--- src/rtl/led_pattern_ctrl.sv ---
// Multi-channel LED pattern generator: shared tick prescaler plus per-channel OFF/ON/BLINK/PWM engines.
// Configuration is loaded through a single-cycle write strobe; every output is registered.
module led_pattern_ctrl #(
    parameter int CLK_HZ  = 125_000_000,
    parameter int TICK_HZ = 1000,
    parameter int N_CH    = 4,
    parameter int CNT_W   = 16,
    // Widen beyond the minimum to let an upstream bus address channels that do not exist.
    parameter int CH_W    = (N_CH > 1) ? $clog2(N_CH) : 1
) (
    input  logic             clk,
    input  logic             reset,
    input  logic             i_wr_en,
    input  logic [CH_W-1:0]  i_wr_ch,
    input  logic [1:0]       i_wr_mode,
    input  logic [CNT_W-1:0] i_wr_period,
    input  logic [CNT_W-1:0] i_wr_duty,
    output logic             o_wr_err,
    output logic             o_tick,
    output logic [N_CH-1:0]  o_led
);

    localparam int DIV   = CLK_HZ / TICK_HZ;
    localparam int PRE_W = (DIV > 1) ? $clog2(DIV) : 1;

    typedef enum logic [1:0] {
        MODE_OFF   = 2'd0,
        MODE_ON    = 2'd1,
        MODE_BLINK = 2'd2,
        MODE_PWM   = 2'd3
    } mode_t;

    typedef struct packed {
        mode_t            mode;
        logic [CNT_W-1:0] period;  // stored already clamped to >= 1
        logic [CNT_W-1:0] duty;
        logic [CNT_W-1:0] cnt;
        logic             phase;
    } chan_t;

    logic [PRE_W-1:0] pre;
    logic             tick;
    logic             wr_ok;
    chan_t            ch_q [N_CH];
    chan_t            ch_d [N_CH];
    logic [N_CH-1:0]  led_d;

    assign tick  = (pre == PRE_W'(DIV - 1));
    assign wr_ok = i_wr_en && (32'(i_wr_ch) < 32'(N_CH));

    // NOTE: the LED is decoded from the next-state channel values and then registered, so a write
    // or a counter wrap is visible on the very edge that causes it, with no input-to-output path.
    always_comb begin
        led_d = '0;
        for (int i = 0; i < N_CH; i++) begin
            ch_d[i] = ch_q[i];
            if (wr_ok && (i_wr_ch == CH_W'(i))) begin
                // A write overrides a coincident tick: the restarted counter ignores it.
                ch_d[i].mode   = mode_t'(i_wr_mode);
                ch_d[i].period = (i_wr_period == '0) ? CNT_W'(1) : i_wr_period;
                ch_d[i].duty   = i_wr_duty;
                ch_d[i].cnt    = '0;
                ch_d[i].phase  = 1'b0;
            end else if (tick) begin
                if (ch_q[i].cnt >= ch_q[i].period - 1'b1) begin
                    ch_d[i].cnt   = '0;
                    ch_d[i].phase = ~ch_q[i].phase;
                end else begin
                    ch_d[i].cnt = ch_q[i].cnt + 1'b1;
                end
            end

            unique case (ch_d[i].mode)
                MODE_OFF:   led_d[i] = 1'b0;
                MODE_ON:    led_d[i] = 1'b1;
                MODE_BLINK: led_d[i] = ch_d[i].phase;
                MODE_PWM:   led_d[i] = (ch_d[i].cnt < ch_d[i].duty);
                default:    led_d[i] = 1'b0;
            endcase
        end
    end

    // NOTE: the channel array is a handful of flops, not a RAM, so it is reset along with
    // everything else; every channel must come up OFF with period 1.
    always_ff @(posedge clk or posedge reset) begin
        if (reset) begin
            pre      <= '0;
            o_tick   <= 1'b0;
            o_wr_err <= 1'b0;
            o_led    <= '0;
            for (int i = 0; i < N_CH; i++) begin
                ch_q[i] <= '{mode: MODE_OFF, period: CNT_W'(1), duty: '0, cnt: '0, phase: 1'b0};
            end
        end else begin
            pre      <= tick ? '0 : pre + 1'b1;
            o_tick   <= tick;
            o_wr_err <= i_wr_en && !wr_ok;
            o_led    <= led_d;
            ch_q     <= ch_d;
        end
    end

endmodule

--- config.mk ---
export PLATFORM = ihp-sg13g2
export DESIGN_NAME = led_pattern_ctrl
export DESIGN_NICKNAME = d
export VERILOG_FILES = /design/src/rtl/led_pattern_ctrl.sv
export SDC_FILE = /design/constraint.sdc
export NUM_CORES = 1
export LEC_CHECK = 0
export ABC_CLOCK_PERIOD_IN_PS = 6180
export BUFFER_PORTS_ARGS = -buffer_cell sg13g2_buf_2
export CAP_MARGIN = 20
export CORE_UTILIZATION = 30
export DETAILED_ROUTE_END_ITERATION = 12
export MAX_ROUTING_LAYER = Metal4
export PLACE_DENSITY = 0.55
export SKIP_LAST_GASP = 1
export SLEW_MARGIN = 15
export SYNTH_ARGS = -nofsm -noshare
export SYNTH_HDL_FRONTEND = slang
export SYNTH_SLANG_ARGS = --single-unit
export TNS_END_PERCENT = 20
--- constraint.sdc ---
create_clock -name clk -period 6.18 [get_ports clk]
set_clock_uncertainty 0.05 [all_clocks]
set_input_delay 0.309 -clock clk [delete_from_list [all_inputs] [get_ports clk]]
set_output_delay 0.309 -clock clk [all_outputs]
set_load 0.005 [all_outputs]
==> results of run 1 <==
## kinds of logic (layout without fill, tap and decap cells)
kind of cell,Yosys count,after routing
and+or+nand+nor,776,776
AOI/OAI and AO/OA,421,421
buffers and inverters,403,322
DFF,226,226
xor gates and xnor gates,121,121
muxes,101,101
other,1,1
## synthesized netlist by cell type (34+ instances only)
cell type  instances
a21o_1            37
a21oi_1          115
a221oi_1          51
a22oi_1           39
and2_1            41
buf_1            181
buf_2             67
dfrbpq_1         226
inv_1            116
mux2_1           101
nand2_1          131
nand2b_1          38
nand3_1           75
nand4_1           43
nor2_1           191
nor2b_1           41
nor3_1            60
o21ai_1          177
xnor2_1           87
xor2_1            34
## sequential cells by signal, indices dropped and copies added, names as in the netlist
register	flops
ch_q	204
pre	17
o_led	4
o_tick	1
## layout make-up
cell class	instances	share of cell area
Sequential cell	226	0.370
Timing Repair Buffer	164	0.0424
Multi-Input combinational cell	1419	0.502
Inverter	116	0.0211
Clock buffer	42	0.0637
Tie cell	1	0.000243
## power by group
| part | internal [mW] | switching [mW] |
|---|---|---|
| logic | 0.266 | 0.384 |
| registers | 2.20 | 0.105 |
| clock network | 0.988 | 0.483 |
| total | 3.45 | 0.972 |
## critical path, stage by stage (launching register included)
cell and delay [ps]:
dfrbpq_1 230, nor2b_1 140, nand4_1 690, nor2_1 580, buf_1 350, o21ai_1 260, o21ai_1 320, buf_1 240
buf_1 210, mux2_1 150, nand4_1 120, nor4_2 100, a221oi_1 90
## layer usage
metal   wire length, µm  share of wire  up-vias  global-route usage
Metal5                0              0        -                   -
Metal4             3050          0.046        0            0.000905
Metal3            28300           0.42      479               0.106
Metal2            35400           0.53     6625               0.182
Metal1                -              -     6971                   -
## worst paths after layout
kind	endpoint	cells after the start
worst max-delay path	o_led[2]	12
worst min-delay path	pre[1]	1
worst max register to register	o_led[2]	12
worst min register to register	pre[1]	1
max in group asynchronous	ch_q[108]	8
min in group asynchronous	ch_q[28]	2
## stage by stage
stage / setup slack (ps) / hold WS (ps) / utilization
3_5_place_dp: 2390 / 224 / 0.289
5_1_grt: 2090 / 212 / 0.309
3_3_place_gp: 2370 / 230 / 0.289
6_report: 2500 / 228 / 0.309
2_1_floorplan: 1790 / 207 / -
4_1_cts: 2390 / 209 / 0.309
==> flow_summary.ini, run 1 <==
[place]
hpwl_um = 50600
place_area_mm2 = 0.0280
gp_congestion = 0.558
numPortBuffers = 43
placed_cells = 1926

[die]
boundaryPins = 45
core_region_area_mm2 = 0.0969
die_area_mm2 = 0.121
num_tap_cells = 0
die_h_um = 348
initial_utilization = 0.303
die_x_um = 348
rows = 82

[run_status]
status = finished clean

[finish]
drive_gt1_frac = 0.0559
syn_to_final_growth_pct = 1.77
finalNonFillerCells = 1968
layout_commonest_cell = dfrbpq_1
n_fill_cell = 6410
seqCellArea_mm2 = 0.0111
fin_area_mm2 = 0.0299
nNetsFinal = 2005
diodes = 0
multi_input_area_mm2 = 0.0150
mostFrequentLayoutCells = dfrbpq_1, nor2_1, o21ai_1, nand2_1, buf_1

[synth]
synth-simple-area-share = 0.243
synth-seq-cells = 226
synthTopCellsByArea = dfrbpq_1, mux2_1, o21ai_1
synth.area.mux_share = 0.0623
synthFlopType = dfrbpq_1
yosys.area_share.xor_xnor = 0.0598
synth_cell_types = 36
synth_comb_area_leader = simple AND/OR/NAND/NOR gates
synth-seq-area-share = 0.377
synth_area_leader_cell = dfrbpq_1
avgSynthCellArea_um2 = 14.3
synth_top_cell_area_share = 0.377
yosys_warnings = 1
syn_inst = 2049
synth_fp_nets = 2088
syn_area_mm2 = 0.0294
synth-compound-area-share = 0.147

[power]
power.total_mw = 4.43
powerDensity_mw_per_mm2 = 148
power.leakage_nw = 4320
irDropWorstVdd_v = 0.00841

[cts]
clk_latency_ps = 260
cts_hold_buffers = 0
cts_resized = 0
clock-sinks = 226
htree_num_levels = 3
clockBufferDepth = 3
cts_buffers = 38
cts_setup_buffers = 0
clk_pin_slew_ps = 20
cts_tree = done
root_buffer = buf_16

[setup_path]
end_kind = flip-flop
r2r_start = pre[6]
worst_ep_required_time_ps = 6260
cp-startpoint = pre[6]
critPathMaxFanout = 8
cp-start-kind = flip-flop
arrival_ps = 3760
rrSetupSlack_ps = 2500
criticalPathCategory = flip-flop to flip-flop

[route]
vias = 14100
viasPerCell = 7.15
drt-initial-drc-count = 1099
final_antenna_net_count = 0
wl_um = 66800
drc = 0
firstDrtPassIters = 5
wire_per_inst_um = 33.9

[global_route]
grt_pass1_vias = 13700
grt_overflow = 0
grt_max_degree = 9
grt_pass1_wl_um = 99800
antenna_found_initial = 0
grt_use_total = 0.0972

[sta]
grt_setup_unrepaired = false
fin_tns_setup_ps = 0
fmax_mhz = 271
period_needed_ps = 3680
finalSetupViolations = 0
drv_slew = 0
max-slew-margin-rel = 0.668
drv_fanout = 0
fin_crit_sh = 0.596
worst_pin_slew_ps = 833
hold_viol_final = 0

[run]
drv_cap = 0

[hold_path]
hold_path.startpoint = pre[1]
hold_class = flip-flop to flip-flop
(Power assumes the default switching activity.)
==> run 2, diff against run 1 <==
ABC_CLOCK_PERIOD_IN_PS = 3700   (was 6180)
clock period = 3.7 ns   (was 6.18 ns; I/O delays follow)
==> run 2 against run 1 <==
Net effect: clock power is 68% higher; cell area hardly changed; first-iteration DRC count is 3.8% lower; critical path depth is 2 higher; die area stayed put; wire length is 1.6% lower; largest power group unchanged; highest routed layer unchanged.
==> flow_summary.ini, run 2 (synthesized netlist as in run 1, its figures left out) <==
[run_status]
status = finished clean

[setup_path]
path_depth = 14
rr_worst_depth = 14
r2r_start = ch_q[90]
cp_top_family = simple AND/OR/NAND/NOR gates
endpoint = o_led[2]
critPathBufInv = 2
end_kind = flip-flop
worstPathCellList = or4_1, nor3_2, buf_1, nand3_1, xor2_1, and2_1, or4_1, a221oi_1, o21ai_1, buf_1, mux2_1, nand4_1, nor4_2, a221oi_1
arrival_ps = 3240
slowest_delay_ps = 410
worst_ep_required_time_ps = 3780
rrSetupSlack_ps = 540
criticalPathCategory = flip-flop to flip-flop
reg2reg_to = o_led[2]
critPathMaxFanout = 8
cp_slowest_cell = a221oi_1
cp-startpoint = ch_q[90]
cp-start-kind = flip-flop

[finish]
diodes = 0
drive_gt1_frac = 0.0563
reg.largest.list = ch_q: 204 flops, pre: 17 flops, o_led: 4 flops
largest_reg_flops = 204
seqCellArea_mm2 = 0.0111
fin_area_mm2 = 0.0299
regMostFlops = ch_q
layout_commonest_cell = dfrbpq_1
n_fill_cell = 6450
finalNonFillerCells = 1970
nNetsFinal = 2007
final_core_util = 0.309
mostFrequentLayoutCells = dfrbpq_1, nor2_1, o21ai_1, nand2_1, buf_1
syn_to_final_growth_pct = 1.82
multi_input_area_mm2 = 0.0150

[sta]
grt_setup_unrepaired = false
period_needed_ps = 3160
fin_ws_ps = 542
hold_viol_final = 0
whs_ps = 116
max-slew-margin-rel = 0.752
fin_tns_setup_ps = 0
finalSetupViolations = 0
fin_crit_sh = 0.853
worst_pin_slew_ps = 622
drv_fanout = 0
drv_slew = 0
fmax_mhz = 317

[die]
boundaryPins = 45
die_h_um = 348
initial_utilization = 0.303
core_region_area_mm2 = 0.0969
die_area_mm2 = 0.121
rows = 82
num_tap_cells = 0
die_x_um = 348

[route]
wire_per_inst_um = 33.3
drc = 0
drt-initial-drc-count = 1057
viasPerCell = 7.07
firstDrtPassIters = 5
final_antenna_net_count = 0
vias = 13900
wl_um = 65700

[cts]
clk_pin_slew_ps = 30
cts_resized = 0
cts_hold_buffers = 0
root_buffer = buf_16
htree_num_levels = 3
cts_tree = done
clock-sinks = 226
cts_setup_buffers = 0
clockBufferDepth = 3
cts_buffers = 38
clk_latency_ps = 260

[global_route]
grt_pass1_vias = 13800
grt_use_total = 0.0967
grt_pass1_wl_um = 99600
antenna_found_initial = 0
grt_overflow = 0
grt_max_degree = 9

[power]
power.total_mw = 7.39
power.leakage_nw = 4310
powerDensity_mw_per_mm2 = 247
irDropWorstVdd_v = 0.00327

[run]
drv_cap = 0

[place]
gp_congestion = 0.560
place_area_mm2 = 0.0280
numPortBuffers = 43
dp_slack_ps = 581
hpwl_um = 49200
placed_cells = 1928

[hold_path]
hold_class = input pin to flip-flop
[run 2: cell type report]
cell class,instances,share of cell area
Clock buffer,42,0.0637
Inverter,116,0.0212
Tie cell,1,0.000242
Timing Repair Buffer,166,0.0429
Multi-Input combinational cell,1419,0.502
Sequential cell,226,0.370
[run 2: metal layers]
metal	vias up	routed length (µm)	share of wire	GRT usage
Metal1	6957	-	-	-
Metal2	6585	34900	0.53	0.177
Metal3	383	27900	0.42	0.106
Metal4	0	2890	0.044	0.00445
Metal5	-	0	0	-
[run 2: worst reg2reg max path, stage delays in order, from the launching register on]
cell	delay, ps
dfrbpq_1	240
or4_1	240
nor3_2	120
buf_1	200
nand3_1	190
xor2_1	150
and2_1	100
or4_1	200
a221oi_1	410
o21ai_1	360
buf_1	230
mux2_1	180
nand4_1	140
nor4_2	120
a221oi_1	90
[run 2: how the worst min path moves through the flow]
stage	from	endpoint	slack, ps	cells after the start
6_report	i_wr_period[1]	ch_q[187]	120	3
5_1_grt	i_wr_period[1]	ch_q[136]	80	3
4_1_cts	i_wr_period[3]	ch_q[138]	90	3
3_5_place_dp	pre[1]	pre[1]	220	1
3_3_place_gp	pre[1]	pre[1]	220	1
2_1_floorplan	pre[1]	pre[1]	210	1
[run 2: where the power goes]
| part | switching, mW | total [mW] | internal (mW) |
|---|---|---|---|
| clock network | 0.820 | 2.48 | 1.65 |
| logic | 0.630 | 1.07 | 0.444 |
| registers | 0.169 | 3.84 | 3.67 |
| total | 1.62 | 7.39 | 5.77 |
==> run 3, diff against run 2 <==
CORE_UTILIZATION = 60   (was 30)
PLACE_DENSITY = 0.9   (was 0.55)
==> run 3 against run 2 <==
Net effect: global-route usage is 6.9 points higher; first-iteration DRC count up 33%; wire length is 7.1% lower; core utilization increased by 31 points; power fell by 3.0%; fmax grew 1.7%; setup slack improved by 54 ps; critical endpoint unchanged.
==> flow_summary.ini, run 3 (synthesized netlist as in run 1, its figures left out) <==
[run_status]
status = finished clean

[finish]
layout_commonest_cell = dfrbpq_1
diodes = 0
mostFrequentLayoutCells = dfrbpq_1, nor2_1, o21ai_1, buf_1, nand2_1
reg.largest.list = ch_q: 204 flops, pre: 17 flops, o_led: 4 flops
syn_to_final_growth_pct = 1.43
regMostFlops = ch_q
finalNonFillerCells = 1981
largest_reg_flops = 204
nNetsFinal = 2018
final_core_util = 0.616
drive_gt1_frac = 0.0560
n_fill_cell = 2320

[power]
irDropWorstVdd_v = 0.00576
powerDensity_mw_per_mm2 = 240
internal-power_mw = 5.59
power.total_mw = 7.17
p_sw_mw = 1.58
p_clk_frac = 0.311
power_frac_comb = 0.152
switching_share = 0.220
p_seq_frac = 0.537
power.leakage_nw = 1360

[route]
drt-metal2-wl_um = 29400
final_antenna_net_count = 0
drc = 0
dr_wl_metal4_um = 6250
viasPerCell = 7.44
firstDrtPassIters = 5
drt-initial-drc-count = 1401
metal3_length_um = 25400
vias = 14700
wire_per_inst_um = 30.8
wl_um = 61000

[cts]
cts_tree = done
clockBufferDepth = 3
cts_hold_buffers = 0
cts_buffers = 38
clk_latency_ps = 300
root_buffer = buf_8
htree_num_levels = 3
clock-sinks = 226
clk_pin_slew_ps = 30
cts_setup_buffers = 0
cts_resized = 0

[sta]
fin_tns_setup_ps = 0
max-slew-margin-rel = 0.747
whs_ps = 98.4
drv_fanout = 0
fmax_mhz = 322
hold_viol_final = 0
grt_setup_unrepaired = false
finalSetupViolations = 0
drv_slew = 0
worst_pin_slew_ps = 635
period_needed_ps = 3100
fin_crit_sh = 0.839

[hold_path]
hold_class = input pin to async pin

[setup_path]
arrival_ps = 3220
slowest_delay_ps = 410
r2r_start = ch_q[90]
worst_ep_required_time_ps = 3810
cp_slowest_cell = a221oi_1
critPathBufInv = 3
cp-startpoint = ch_q[90]
cp-start-kind = flip-flop
end_kind = flip-flop
cp_common_cell = buf_1
criticalPathCategory = flip-flop to flip-flop
worstPathCellList = or4_1, nor3_2, buf_1, nand3_1, xor2_1, and2_1, or4_1, a221oi_1, o21ai_1, buf_1, buf_1, nor2_1, nor2_2, nor4_2, a221oi_1
critPathMaxFanout = 8
cp_top_family = simple AND/OR/NAND/NOR gates

[place]
hpwl_um = 45600
gp_congestion = 0.671
placed_cells = 1939
numPortBuffers = 43

[die]
die_h_um = 256
num_tap_cells = 0
die_area_mm2 = 0.0657
rows = 58
core_region_area_mm2 = 0.0484
boundaryPins = 45
die_x_um = 256
initial_utilization = 0.607

[global_route]
antenna_found_initial = 0
grt_pass1_vias = 13700
use_metal2 = 0.304
grt_overflow = 0
grt_use_total = 0.166
use_metal4 = 0.0154
grt_pass1_wl_um = 94100
grt_max_degree = 9
busiest_layer = Metal2
gr-usage-metal3 = 0.175

[run]
drv_cap = 0
run 3: cell count changes in the layout (fill, tap and decap cells not counted), sizes merged:
| cell | previous run | this run |
|---|---|---|
| buf | 208 | 219 |
run 3: through the flow:
step / instance area (µm²) / setup slack (ps)
after floorplan: 29400 / 1320
after global placement: 28100 / 880
after detailed placement: 28100 / 719
after CTS: 29800 / 702
after global routing: 29800 / 415
final: 29800 / 596
run 3: worst reg2reg max path, delay by kind of cell (launching register included):
family	cells	stage delay, ps
flops	1	240
buf+inv	3	540
compound gates	3	850
xor+xnor	1	160
simple gates	8	1140
run 3: layout make-up:
type	count	area, µm²	share of cell area
Tie cell	1	7.26	0.000243
Multi-Input combinational cell	1419	15000	0.504
Clock buffer	42	1710	0.0573
Inverter	116	633	0.0212
Sequential cell	226	11100	0.371
Timing Repair Buffer	177	1360	0.0457
run 3: power by group through the flow:
stage | sequential, mW | clock [mW] | combinational (mW)
detailed placement | 3.87 | 0 | 1.05
finish | 3.85 | 2.23 | 1.09
global placement | 3.85 | 0 | 1.01
global route | 3.87 | 2.31 | 1.19
floorplan | 3.76 | 0 | 1.01
CTS | 3.84 | 2.23 | 1.07
run 3: worst paths after layout:
kind                             end  slack (ps)  cells past startpoint
setup / recovery            o_led[2]         600                     15
hold / removal               ch_q[0]         100                      2
setup reg to reg            o_led[2]         600                     15
hold reg to reg               pre[2]         230                      1
max in group asynchronous    pre[10]        2470                      6
min in group clk           ch_q[201]         100                      3
run 3: metal layers:
metal / share of wire / vias up
Metal2: 0.48 / 6815
Metal5: 0 / -
Metal1: - / 6978
Metal3: 0.42 / 944
Metal4: 0.10 / 0
